--- src/rtl/dmem_arbiter.sv ---
// Two-requester round-robin arbiter and sequencer for the single-port data memory.
// Optional conflict counter output is enabled by defining DMEM_ARB_PERF_EN.
module dmem_arbiter #(
  parameter int READ_LAT = 1,
  parameter int ADDR_W   = 32,
  parameter int DATA_W   = 32
) (
  input  logic              clk,
  input  logic              rst,

  input  logic              m0_req_valid,
  output logic              m0_req_ready,
  input  logic              m0_we,
  input  logic [ADDR_W-1:0] m0_addr,
  input  logic [DATA_W-1:0] m0_wdata,
  input  logic [2:0]        m0_funct3,
  output logic              m0_rsp_valid,
  output logic [DATA_W-1:0] m0_rdata,

  input  logic              m1_req_valid,
  output logic              m1_req_ready,
  input  logic              m1_we,
  input  logic [ADDR_W-1:0] m1_addr,
  input  logic [DATA_W-1:0] m1_wdata,
  input  logic [2:0]        m1_funct3,
  output logic              m1_rsp_valid,
  output logic [DATA_W-1:0] m1_rdata,

  output logic              mem_en,
  output logic              mem_we,
  output logic [ADDR_W-1:0] mem_addr,
  output logic [DATA_W-1:0] mem_wdata,
  output logic [2:0]        mem_funct3,
  input  logic [DATA_W-1:0] mem_rdata,

  output logic              busy
`ifdef DMEM_ARB_PERF_EN
  ,
  output logic [15:0]       conflict_cnt
`endif
);

  localparam logic [1:0] ST_IDLE  = 2'd0;
  localparam logic [1:0] ST_ISSUE = 2'd1;
  localparam logic [1:0] ST_WAIT  = 2'd2;
  localparam logic [1:0] ST_RESP  = 2'd3;

  localparam logic [3:0] CNT_INIT = 4'(READ_LAT - 1);

  logic [1:0]        state_q,      state_d;
  logic [3:0]        cnt_q,        cnt_d;
  logic              owner_q,      owner_d;
  logic              last_grant_q, last_grant_d;
  logic              we_q,         we_d;
  logic [ADDR_W-1:0] addr_q,       addr_d;
  logic [DATA_W-1:0] wdata_q,      wdata_d;
  logic [2:0]        funct3_q,     funct3_d;
  logic [DATA_W-1:0] m0_rdata_q,   m0_rdata_d;
  logic [DATA_W-1:0] m1_rdata_q,   m1_rdata_d;

  logic in_idle;
  logic grant0;
  logic grant1;
  logic accept;
  logic in_issue;
  logic in_resp;

  // Ready is withheld while reset is asserted so every output reads 0 during reset.
  assign in_idle = (state_q == ST_IDLE) && rst;

  // On contention the requester that did not win last time gets the slot.
  assign grant0 = in_idle && m0_req_valid && (!m1_req_valid ||  last_grant_q);
  assign grant1 = in_idle && m1_req_valid && (!m0_req_valid || !last_grant_q);
  assign accept = grant0 || grant1;

  assign m0_req_ready = grant0;
  assign m1_req_ready = grant1;

  always_comb begin
    // NOTE: every next-state variable gets its hold value first so no path can infer a latch.
    state_d      = state_q;
    cnt_d        = cnt_q;
    owner_d      = owner_q;
    last_grant_d = last_grant_q;
    we_d         = we_q;
    addr_d       = addr_q;
    wdata_d      = wdata_q;
    funct3_d     = funct3_q;
    m0_rdata_d   = m0_rdata_q;
    m1_rdata_d   = m1_rdata_q;

    case (state_q)
      ST_IDLE: begin
        if (accept) begin
          owner_d      = grant1;
          last_grant_d = grant1;
          we_d         = grant1 ? m1_we     : m0_we;
          addr_d       = grant1 ? m1_addr   : m0_addr;
          wdata_d      = grant1 ? m1_wdata  : m0_wdata;
          funct3_d     = grant1 ? m1_funct3 : m0_funct3;
          state_d      = ST_ISSUE;
        end
      end

      ST_ISSUE: begin
        if (we_q) begin
          // A store acknowledges with zero data.
          if (owner_q) m1_rdata_d = '0;
          else         m0_rdata_d = '0;
          state_d = ST_RESP;
        end else begin
          cnt_d   = CNT_INIT;
          state_d = ST_WAIT;
        end
      end

      ST_WAIT: begin
        if (cnt_q == 4'd0) begin
          if (owner_q) m1_rdata_d = mem_rdata;
          else         m0_rdata_d = mem_rdata;
          state_d = ST_RESP;
        end else begin
          cnt_d = cnt_q - 4'd1;
        end
      end

      ST_RESP: state_d = ST_IDLE;

      default: state_d = ST_IDLE;
    endcase
  end

  always_ff @(posedge clk or negedge rst) begin
    if (!rst) begin
      state_q      <= ST_IDLE;
      cnt_q        <= 4'd0;
      owner_q      <= 1'b0;
      last_grant_q <= 1'b1;
      we_q         <= 1'b0;
      addr_q       <= '0;
      wdata_q      <= '0;
      funct3_q     <= 3'd0;
      m0_rdata_q   <= '0;
      m1_rdata_q   <= '0;
    end else begin
      // NOTE: non-blocking updates so all state registers sample the same pre-edge values.
      state_q      <= state_d;
      cnt_q        <= cnt_d;
      owner_q      <= owner_d;
      last_grant_q <= last_grant_d;
      we_q         <= we_d;
      addr_q       <= addr_d;
      wdata_q      <= wdata_d;
      funct3_q     <= funct3_d;
      m0_rdata_q   <= m0_rdata_d;
      m1_rdata_q   <= m1_rdata_d;
    end
  end

  assign in_issue = (state_q == ST_ISSUE);
  assign in_resp  = (state_q == ST_RESP);

  // Memory-side buses are forced to zero outside the issue cycle.
  assign mem_en     = in_issue;
  assign mem_we     = in_issue && we_q;
  assign mem_addr   = in_issue ? addr_q   : '0;
  assign mem_wdata  = in_issue ? wdata_q  : '0;
  assign mem_funct3 = in_issue ? funct3_q : 3'd0;

  assign m0_rsp_valid = in_resp && !owner_q;
  assign m1_rsp_valid = in_resp &&  owner_q;
  assign m0_rdata     = m0_rdata_q;
  assign m1_rdata     = m1_rdata_q;

  assign busy = (state_q != ST_IDLE);

`ifdef DMEM_ARB_PERF_EN
  logic        both_valid;
  logic [15:0] conflict_q, conflict_d;

  assign both_valid = m0_req_valid && m1_req_valid;

  always_comb begin
    conflict_d = conflict_q;
    if (accept && both_valid && (conflict_q != 16'hFFFF)) conflict_d = conflict_q + 16'd1;
  end

  always_ff @(posedge clk or negedge rst) begin
    if (!rst) conflict_q <= 16'd0;
    else      conflict_q <= conflict_d;
  end

  assign conflict_cnt = conflict_q;
`endif

endmodule

--- config.mk ---
export PLATFORM = asap7
export DESIGN_NAME = dmem_arbiter
export DESIGN_NICKNAME = d
export VERILOG_FILES = /design/src/rtl/dmem_arbiter.sv
export SDC_FILE = /design/constraint.sdc
export NUM_CORES = 1
export LEC_CHECK = 0
export BUFFER_PORTS_ARGS = -buffer_cell BUFx3_ASAP7_75t_R
export CORE_UTILIZATION = 50
export CORNER = TC
export CTS_BUF_LIST = BUFx8_ASAP7_75t_R
export DETAILED_ROUTE_END_ITERATION = 6
export PLACE_DENSITY = 0.8
export REMOVE_ABC_BUFFERS = 1
export SETUP_SLACK_MARGIN = 50.0
export SLEW_MARGIN = 20
export SYNTH_ARGS = -nofsm -noshare
export SYNTH_HDL_FRONTEND = slang
export SYNTH_SLANG_ARGS = --single-unit
--- constraint.sdc ---
# times in ps, capacitances in fF
create_clock -name clk -period 310 [get_ports clk]
set_clock_uncertainty 10 [all_clocks]
set_input_delay 31 -clock clk [delete_from_list [all_inputs] [get_ports clk]]
set_output_delay 31 -clock clk [all_outputs]
set_load 1 [all_outputs]
==> impl_metrics.csv, run 1 <==
group,metric,value,unit
synth,synthCells,789,
global_routing,grt-ovfl-total,0,
setup_path,crit_fanout,7,
clock_tree,cts_tree,"done",
setup_path,worstSetupPathType,"reg2out",
routing,wl,4662,um
power,p_seq_share,30.3,%
global_routing,grt_pass1_vias,10930,
setup_path,slowest_delay,61,ps
finish,n_antenna_cell,0,
setup_path,path_buf_inv,5,
finish,nets,1731,
global_routing,m4_usage,8.237,%
power,max-vdd-ir-drop,8.707,mV
finish,fillerInstances,725,
die,rows,55,
setup_path,cp_common_cell,"BUFx3",
setup_path,crit_path_top_delay_cell,"DFFASRHQNx1",
global_routing,grt_pass1_wl,6303,um
power,p_leak,174.6,nW
timing,finalCriticalPeriod,317.7,ps
finish,area_growth,69.69,%
outcome,violations,"negative setup slack",
synth,syn_area_per_cell,0.1463,um2
power,clkPwrFrac,11.9,%
timing,tightest_slew,117.8,ps
synth,synth_area_leaders,"DFFASRHQNx1 46%, AOI21x1 13%, AOI22x1 8.6%",
setup_path,crit_path_cell_trace,"BUFx3 > INVx4 > NAND2x2 > BUFx12f > BUFx6f > NOR2x1 > BUFx3",
power,total_power,0.003999,W
setup_path,critPathLaunchType,"register",
place,dpl_cell_area,149.6,um2
die,die_h,17.19,um
timing,fin_ws,-7.676,ps
synth,ys_ff_latch,140,
min_path,min_path_type,"in2reg",
clock_tree,path_clk_slew,19,ps
setup_path,crit_arrival,277,ps
synth,synth.distinct_cells,29,
place,gp_congestion,0.5761,
synth,netlist.area_leader.share,45.99,%
timing,slew_headroom,63.17,%
setup_path,cp_top_family,"buffers and inverters",
power,switching_share,41.19,%
die,die_w,17.19,um
global_routing,grtUsageTotal,16.86,%
setup_path,required,269,ps
clock_tree,clk-insertion-delay-late,67,ps
timing,tns,-219.7,ps
routing,dr.pass1.iters,4,
global_routing,top_usage_layer,"M2",
timing,fin_crit_sh,102.5,%
die,die_area,295.6,um2
clock_tree,cts_buffer_depth,2,
timing,setup_violations,63,
min_path,whs_path_depth,4,
place,io_buffers,309,
finish,fin_util,87.21,%
place,dp_slack,14.33,ps
clock_tree,cts.sinks,140,
setup_path,path_depth,7,
synth,yosysTopAreaCell,"DFFASRHQNx1",
timing,hold_viol_final,0,
die,initial_utilization,51.40,%
power,internal_power,0.002352,W
routing,vias,12280,
clock_tree,root_buffer,"BUFx8",
die,coreArea,224.5,um2
power,combPwrFrac,57.8,%
setup_path,reg2regPathDepth,9,
routing,drc,0,
routing,first_iter_violations,346,
global_routing,grt_use_m3,33.83,%
routing,routedWlPerCell,2.772,um
job,max-cap-violations,0,
timing,fmax,3.148,GHz
setup_path,end_kind,"output port",
global_routing,grt.m2_usage,35.88,%
timing,slew_viol_final,0,
synth,yosysSeqAreaShare,45.99,%
outcome,outcome,"complete, but fails checks",
finish,drive_gt1_share,56.81,%
clock_tree,cts_buffers,17,
routing,ant_nets,0,
die,ioPinCount,310,
clock_tree,htreeDepth,4,
timing,rsz0062_at_grt,"yes",
synth,syn_area,115.4,um2
routing,viasPerCell,7.301,
finish,design_area,195.8,um2
synth,yosys_warnings,1,
place,dp_hpwl,2128,um
power,power_density,20420,nW/um2
power,switchingPower,0.001647,W
global_routing,grt_start_max_net_pins,141,
==> cell type report <==
type	count	area (um2)	share of cell area [%]
sequential	140	53.07	27.10
clock inverter	15	2.435	1.243
timing repair buffer	685	66.06	33.74
inverter	109	4.913	2.509
clock buffer	17	2.974	1.519
tie	140	6.124	3.127
multi-input combinational	466	57.04	29.13
tap	110	3.208	1.638
==> tightest hold or removal path, cell delays in order <==
cell     delay, ps
BUFx2           17
BUFx3           19
AOI21x1         14
AOI22x1         12
==> power by group through the flow <==
stage	clock (W)	sequential [W]	combinational, W
3_3_place_gp	0	0.00118	0.00170
6_report	0.000477	0.00121	0.00231
3_5_place_dp	0	0.00119	0.00172
4_1_cts	0.000468	0.00117	0.00212
5_1_grt	0.000488	0.00122	0.00238
2_1_floorplan	0	0.00119	0.00122
==> timing repair <==
| item | 4_1_cts | 5_1_grt |
|---|---|---|
| endpoints found under the setup margin | 210 | 212 |
| hold buffers | 271 | 2 |
| pin swaps | 28 | 51 |
| setup buffers | 32 | 8 |
| gates cloned | 24 | 4 |
| endpoints found under the hold margin | 68 | 21 |
| resized for setup | 191 | 78 |
==> state kept, by name, summed over array words and instances (netlist names) <==
register      flops
addr_q           32
we_q              1
m0_rdata         32
funct3_q          3
cnt_q             4
state_q           2
last_grant_q      1
m1_rdata         32
owner_q           1
wdata_q          32
==> per-layer routing <==
layer / vias up / routed length (um)
M1: 4058 / -
M2: 6424 / 1332
M3: 1582 / 2289
M4: 216 / 803
M5: 0 / 236
M6: 0 / 0
M7: - / 0
==> synthesized netlist by cell type (all sizes together) <==
library cell and number:
TIEHI 1, AND2 1, AND4 1, AND5 1, OR4 1, AND3 4
DFFASRHQN 140, NAND3 1, AO211 1, OA21 2, INV 109, NOR2 68
NAND2 73, OR3 34, BUF 73, OAI22 1, OAI21 5, AOI22 68
XOR2 1, OA211 66, AO21 5, AOI21 133
==> metrics by stage <==
stage,hold slack (ps),instances
final,5.663,1682
after global routing,2.433,1682
after CTS,0.9213,1666
after detailed placement,47.90,1307
after global placement,46.67,1307
after floorplan,-5.668,855
==> final timing paths <==
| kind | to | slack [ps] | start |
|---|---|---|---|
| setup / recovery | mem_addr[15] | -8 | state_q[0] |
| max in group asynchronous | wdata_q[20] | 114 | rst |
| hold / removal | funct3_q[1] | 6 | m1_funct3[1] |
| setup reg to reg | funct3_q[0] | 15 | state_q[1] |
| hold reg to reg | m1_rdata[22] | 47 | m1_rdata[22] |
| min in group asynchronous | addr_q[9] | 6 | rst |
==> layout by cell type, fill, tap and decap left out, drive strengths merged <==
cell,synthesis,final
AND5,1,1
AND3,4,4
AO211,1,1
OR3,34,34
CKINVDC,0,4
BUF,73,702
AND2,1,1
OA211,66,66
AO21,5,5
NOR2,68,68
XOR2,1,1
AOI21,133,133
DFFASRHQN,140,140
OA21,2,2
TIEHI,1,140
OAI21,5,5
NAND3,1,1
AOI22,68,68
OR4,1,1
OAI22,1,1
AND4,1,1
INV,109,120
NAND2,73,73
==> logic make-up (layout without fill, tap and decap cells) <==
kind of cell    count (synthesis)  after routing  share of synthesized area, %
xor+xnor                        1              1                        0.1390
buf+inv                       182            826                         9.526
other cells                     1            140                       0.03790
simple gates                  184            184                         14.21
compound gates                281            281                         30.09
flops                         140            140                         45.99
(Power assumes the default switching activity.)
==> inputs of run 2 (changes only) <==
--- a/config.mk
+++ b/config.mk
@@ -9,7 +9,9 @@
 export CORE_UTILIZATION = 50
 export CORNER = TC
 export CTS_BUF_LIST = BUFx8_ASAP7_75t_R
+export CTS_CLUSTER_SIZE = 30
 export DETAILED_ROUTE_END_ITERATION = 6
+export GPL_ROUTABILITY_DRIVEN = 0
 export PLACE_DENSITY = 0.8
 export REMOVE_ABC_BUFFERS = 1
 export SETUP_SLACK_MARGIN = 50.0
==> constraint.sdc (replaced) <==
# times in ps, capacitances in fF
create_clock -name clk -period 360 [get_ports clk]
set_clock_uncertainty 10 [all_clocks]
set_input_delay 36 -clock clk [delete_from_list [all_inputs] [get_ports clk]]
set_output_delay 36 -clock clk [all_outputs]
set_load 1 [all_outputs]
==> impl_metrics.csv, run 2 (synthesis results as in run 1) <==
group,metric,value,unit
setup_path,cp_common_cell,"BUFx6f",
finish,n_antenna_cell,0,
power,clkPwrFrac,12.0,%
setup_path,critPathLaunchType,"register",
power,combPwrFrac,55.3,%
global_routing,grt_pass1_vias,9536,
job,max-cap-violations,0,
routing,ant_nets,0,
setup_path,required,314,ps
die,die_h,17.19,um
timing,timing.hold.ws,-12.19,ps
timing,rsz0062_at_grt,"yes",
power,power_density,18130,nW/um2
power,switching_share,40.10,%
setup_path,path_depth,6,
power,internal_power,0.001864,W
place,dp_hpwl,2140,um
finish,fin_util,76.44,%
finish,design_area,171.6,um2
finish,area_growth,48.73,%
timing,fmax,3.203,GHz
setup_path,path_buf_inv,4,
finish,nets,1581,
setup_path,end_kind,"output port",
routing,vias,10480,
finish,final_common_cell,"BUFx3",
setup_path,reg2regPathDepth,6,
die,rows,55,
place,io_buffers,309,
global_routing,grtUsageTotal,13.22,%
clock_tree,cts_tree,"done",
min_path,min_path_type,"in2async",
power,switchingPower,0.001248,W
timing,hold_viol_final,13,
finish,drive_gt1_share,46.13,%
die,die_w,17.19,um
routing,dr.pass1.iters,4,
global_routing,grt_pass1_wl,5073,um
clock_tree,cts_buffer_depth,2,
finish,final_cells,1532,
timing,setup_violations,0,
setup_path,crit_path_cell_trace,"BUFx6f > NAND2x2 > BUFx6f > BUFx12f > NOR2x1 > BUFx3",
setup_path,worstSetupPathType,"reg2out",
place,dpl_cell_area,149.0,um2
outcome,outcome,"complete, but fails checks",
clock_tree,clk-insertion-delay-late,63,ps
finish,multiInputGateArea,52.08,um2
timing,fin_crit_sh,86.73,%
setup_path,crit_fanout,10,
clock_tree,root_buffer,"BUFx8",
setup_path,slowest_delay,68,ps
power,total_power,0.003112,W
power,p_leak,138.4,nW
timing,slew_viol_final,0,
setup_path,cp_top_family,"buffers and inverters",
die,initial_utilization,51.40,%
finish,regArea,53.07,um2
clock_tree,path_clk_slew,17,ps
finish,fillerInstances,953,
setup_path,crit_path_top_delay_cell,"DFFASRHQNx1",
routing,wl,3449,um
timing,tightest_slew,267.4,ps
routing,routedWlPerCell,2.251,um
finish,mostFrequentLayoutCells,"336 x BUFx3, 165 x BUFx2, 140 x DFFASRHQNx1, 140 x TIEHIx1, 133 x AOI21x1",
power,max-vdd-ir-drop,8.127,mV
timing,finalCriticalPeriod,312.2,ps
power,p_seq_share,32.7,%
routing,drc,0,
clock_tree,cts.sinks,140,
die,die_area,295.6,um2
place,place_inst,1305,
clock_tree,htreeDepth,4,
global_routing,grt-ovfl-total,0,
die,ioPinCount,310,
routing,viasPerCell,6.838,
clock_tree,cts_buffers,17,
routing,first_iter_violations,197,
setup_path,crit_arrival,266,ps
timing,slew_headroom,16.44,%
outcome,violations,"negative hold slack",
global_routing,grt_start_max_net_pins,141,
die,coreArea,224.5,um2
[run 2: changes by cell type in the layout (fill, tap and decap cells not counted), sizes merged]
| cell | previous run | this run |
|---|---|---|
| BUF | 702 | 551 |
| CKINVDC | 4 | 1 |
| INV | 120 | 124 |
[run 2: per-layer routing]
| layer | global-route usage, % | wire [um] | vias to the layer above |
|---|---|---|---|
| M1 | - | - | 3758 |
| M4 | 7.148 | 566 | 159 |
| M5 | 3.921 | 138 | 0 |
| M3 | 25.34 | 1670 | 1061 |
| M2 | 28.97 | 1073 | 5498 |
| M7 | 0 | 0 | - |
| M6 | 0 | 0 | 0 |
[run 2: per-stage QoR]
step           worst slack [ps]  setup TNS (ps)  hold slack (ps)
6_report                  47.76               0           -12.19
5_1_grt                   40.15               0           -8.571
4_1_cts                   44.29               0           0.1080
3_5_place_dp              55.46               0            47.21
3_3_place_gp              60.38               0            46.50
2_1_floorplan            -672.3          -77919          -0.6676
[run 2: worst reg2reg max path: cells and delay by family (launching register included)]
family | cells | stage delay [ps]
and+or+nand+nor | 2 | 78
buffers and inverters | 2 | 64
DFF | 1 | 68
AOI/OAI and AO/OA | 2 | 64
[run 2: final timing paths]
check	startpoint	endpoint	slack [ps]
max in group asynchronous	rst	last_grant_q	254
max reg2reg	state_q[1]	addr_q[5]	54
max	state_q[1]	mem_wdata[22]	48
min in group clk	m1_addr[4]	addr_q[4]	2
min	rst	m0_rdata[7]	-12
min reg2reg	last_grant_q	last_grant_q	47
[run 2: layout make-up]
class / count / share of cell area (%)
sequential: 140 / 30.92
clock buffer: 17 / 1.733
tie: 140 / 3.568
multi-input combinational: 466 / 30.34
timing repair buffer: 534 / 27.85
inverter: 109 / 2.846
timing repair inverter: 1 / 0.05097
tap: 110 / 1.869
clock inverter: 15 / 0.8240
[run 2: power by group through the flow]
stage          Clock [W]  Sequential, W  Combinational [W]
2_1_floorplan          0        0.00102            0.00106
5_1_grt         0.000387        0.00103            0.00179
4_1_cts         0.000371        0.00101            0.00160
6_report        0.000374        0.00102            0.00172
3_3_place_gp           0        0.00102            0.00146
3_5_place_dp           0        0.00102            0.00147
[run 2: timing repair]
item,CTS,global route
hold buffers,154,11
setup buffers,8,14
setup endpoints to repair,70,169
resized for setup,24,43
pin swaps,3,4
gates cloned,2,6
endpoints found under the hold margin,68,11
==> inputs of run 3 (changes only) <==
--- a/config.mk
+++ b/config.mk
@@ -5,6 +5,7 @@
 export SDC_FILE = /design/constraint.sdc
 export NUM_CORES = 1
 export LEC_CHECK = 0
+export ABC_AREA = 1
 export BUFFER_PORTS_ARGS = -buffer_cell BUFx3_ASAP7_75t_R
 export CORE_UTILIZATION = 50
 export CORNER = TC
@@ -12,7 +13,7 @@
 export CTS_CLUSTER_SIZE = 30
 export DETAILED_ROUTE_END_ITERATION = 6
 export GPL_ROUTABILITY_DRIVEN = 0
-export PLACE_DENSITY = 0.8
+export PLACE_DENSITY = 0.78
 export REMOVE_ABC_BUFFERS = 1
 export SETUP_SLACK_MARGIN = 50.0
 export SLEW_MARGIN = 20
==> impl_metrics.csv, run 3 <==
group,metric,value,unit
outcome,outcome,"finished, final reports clean",
power,switching_share,44.44,%
synth,ys_dominant_reg_cell,"DFFASRHQNx1",
clock_tree,cts_buffer_depth,2,
power,p_seq_share,27.2,%
setup_path,required,394,ps
die,die_h,18.52,um
setup_path,worstSetupPathType,"reg2reg",
synth,syn_area,136.5,um2
clock_tree,cts_buffers,17,
timing,finalCriticalPeriod,316.4,ps
timing,timing.hold.ws,1.125,ps
synth,synth-simple-area-share,26.14,%
finish,nets,1771,
die,initial_utilization,51.15,%
clock_tree,cts.sinks,140,
synth,synth_area_leaders,"DFFASRHQNx1 39%, AOI21x1 12%, AND3x1 11%",
clock_tree,cts_tree,"done",
setup_path,critPathLaunchType,"register",
finish,mostFrequentLayoutCells,"338 x BUFx3, 210 x INVx1, 193 x BUFx2, 171 x AND3x1",
setup_path,endpoint,"m0_rdata[28]",
global_routing,grt_start_max_net_pins,69,
power,power_density,18750,nW/um2
synth,ys_ff_latch,140,
setup_path,crit_fanout,64,
place,io_buffers,309,
min_path,min_from,"m0_addr[13]",
clock_tree,clk-insertion-delay-late,63,ps
routing,first_iter_violations,233,
clock_tree,htreeDepth,4,
setup_path,reg2reg_slack,44,ps
routing,dr.pass1.iters,4,
timing,setup_violations,0,
synth,synth_xor_area_share,0.1175,%
power,max-vdd-ir-drop,14.25,mV
synth,synth_compound_gate_area_share,19.69,%
synth,yosysSeqAreaShare,38.88,%
timing,slew_headroom,38.08,%
global_routing,grt_pass1_vias,10940,
setup_path,reg2regPathDepth,6,
power,combPwrFrac,61.7,%
finish,fillerInstances,1251,
clock_tree,path_clk_slew,17,ps
synth,synthCells,974,
clock_tree,root_buffer,"BUFx8",
global_routing,grt-ovfl-total,0,
die,die_area,343.0,um2
synth,async_flop_share,100.0,%
timing,tightest_slew,198.2,ps
power,p_leak,143.0,nW
die,die_w,18.52,um
finish,n_antenna_cell,0,
timing,fin_ws,43.61,ps
power,switchingPower,0.001568,W
timing,slew_viol_final,0,
routing,vias,11750,
die,rows,60,
job,max-cap-violations,0,
routing,routedWlPerCell,2.147,um
setup_path,r2r-end,"m0_rdata[28]",
synth,synth.distinct_cells,28,
setup_path,crit_arrival,350,ps
setup_path,crit_start,"state_q[1]",
place,dp_hpwl,2398,um
global_routing,grtUsageTotal,12.62,%
setup_path,end_kind,"register",
place,dp_slack,51.43,ps
power,internal_power,0.001959,W
finish,drive_gt1_share,40.20,%
setup_path,r2r_start,"state_q[1]",
finish,final_common_cell,"BUFx3",
timing,fin_crit_sh,87.89,%
timing,fmax,3.161,GHz
synth,syn_area_per_cell,0.1401,um2
synth,netlist_top_cells_count,"211 x INVx1, 171 x AND3x1, 140 x DFFASRHQNx1",
synth,netlist.area_leader.share,38.88,%
synth,synth_comb_area_leader,"simple AND/OR/NAND/NOR gates",
routing,drc,0,
min_path,min_path_type,"in2reg",
synth,yosysMostFrequentCell,"INVx1",
timing,hold_viol_final,0,
synth,yosys_warnings,1,
routing,viasPerCell,6.785,
routing,ant_nets,0,
power,clkPwrFrac,11.1,%
global_routing,grt_pass1_wl,5625,um
synth,yosysTopAreaCell,"DFFASRHQNx1",
finish,area_growth,37.83,%
die,coreArea,266.8,um2
routing,wl,3718,um
synth,synthAdderAreaFrac,0,%
timing,rsz0062_at_grt,"yes",
die,ioPinCount,310,
[run 3: cell count changes after synthesis, moves of 13 or more]
cell,change
NAND2x1,-69
AND3x1,+167
BUFx12f,+21
NOR2x2,+53
INVx1,+105
OR3x1,-33
BUFx2,-16
NOR2x1,-48
OA211x2,-66
OAI22x1,+67
NOR3x1,+65
AOI22x1,-68
BUFx3,+13
[run 3: cell type report]
type	instances	area (um2)	area share [%]
multi-input cells	532	62.71	33.34
clock inverters	15	2.041	1.085
repair inverters	1	0.05832	0.03100
clock buffers	17	2.974	1.581
flip-flops and latches	140	53.07	28.21
inverters	213	9.492	5.046
repair buffers	554	48.14	25.59
well taps	120	3.499	1.860
tie cells	140	6.124	3.255
[run 3: worst max-delay path, cell delays in order (launching register included)]
cell,delay [ps]
DFFASRHQNx1,68
BUFx3,31
AND3x1,33
AOI21x1,27
BUFx24,37
NOR3x1,39
NOR2x2,13
[run 3: metrics by stage]
step / area [um2] / setup TNS (ps) / total power, W / utilization (%) / cells
global placement: 165.7 / 0 / 0.002975 / 62.10 / 1486
detailed placement: 165.7 / 0 / 0.002999 / 62.10 / 1486
finish: 188.1 / 0 / 0.003527 / 70.50 / 1732
floorplan: 131.3 / -65789 / 0.002456 / - / 1025
CTS: 185.2 / 0 / 0.003434 / 69.42 / 1713
global route: 188.1 / 0 / 0.003645 / 70.50 / 1732
[run 3: cells by family after synthesis]
family / Yosys count
AND/OR/NAND/NOR: 317
buffers and inverters: 301
AO/OA/AOI/OAI: 214
flip-flops: 140
XOR/XNOR: 1
other: 1
[run 3: repair_timing]
action	4_1_cts	5_1_grt
hold buffers	189	3
pin swaps	1	4
gates cloned	0	5
gates resized for setup	8	31
setup buffers	6	11
endpoints found under the hold margin	70	3
setup endpoints to repair	56	179
[run 3: worst min-delay path by stage]
| stage | to | slack (ps) | depth (start not counted) |
|---|---|---|---|
| 3_5_place_dp | m1_rdata[9] | 28 | 1 |
| 5_1_grt | addr_q[13] | 0.09 | 4 |
| 3_3_place_gp | m1_rdata[9] | 28 | 1 |
| 2_1_floorplan | last_grant_q | -0.7 | 0 |
| 6_report | addr_q[13] | 1 | 4 |
| 4_1_cts | wdata_q[23] | 0.03 | 4 |
[run 3: power groups by stage]
stage	Clock, W	Combinational, W	Sequential, W
4_1_cts	0.000393	0.00209	0.000955
5_1_grt	0.000405	0.00227	0.000968
3_3_place_gp	0	0.00201	0.000967
6_report	0.000391	0.00218	0.000959
3_5_place_dp	0	0.00203	0.000970
2_1_floorplan	0	0.00143	0.00103
[run 3: per-layer routing]
metal / track usage [%] / vias up / part of all wire, % / routed length, um
M1: - / 4261 / - / -
M2: 28.43 / 6221 / 31 / 1169
M3: 23.93 / 1106 / 47 / 1755
M4: 5.899 / 164 / 17 / 623
M5: 4.131 / 0 / 4.5 / 169
M6: 0 / 0 / 0 / 0
M7: 0 / - / 0 / 0
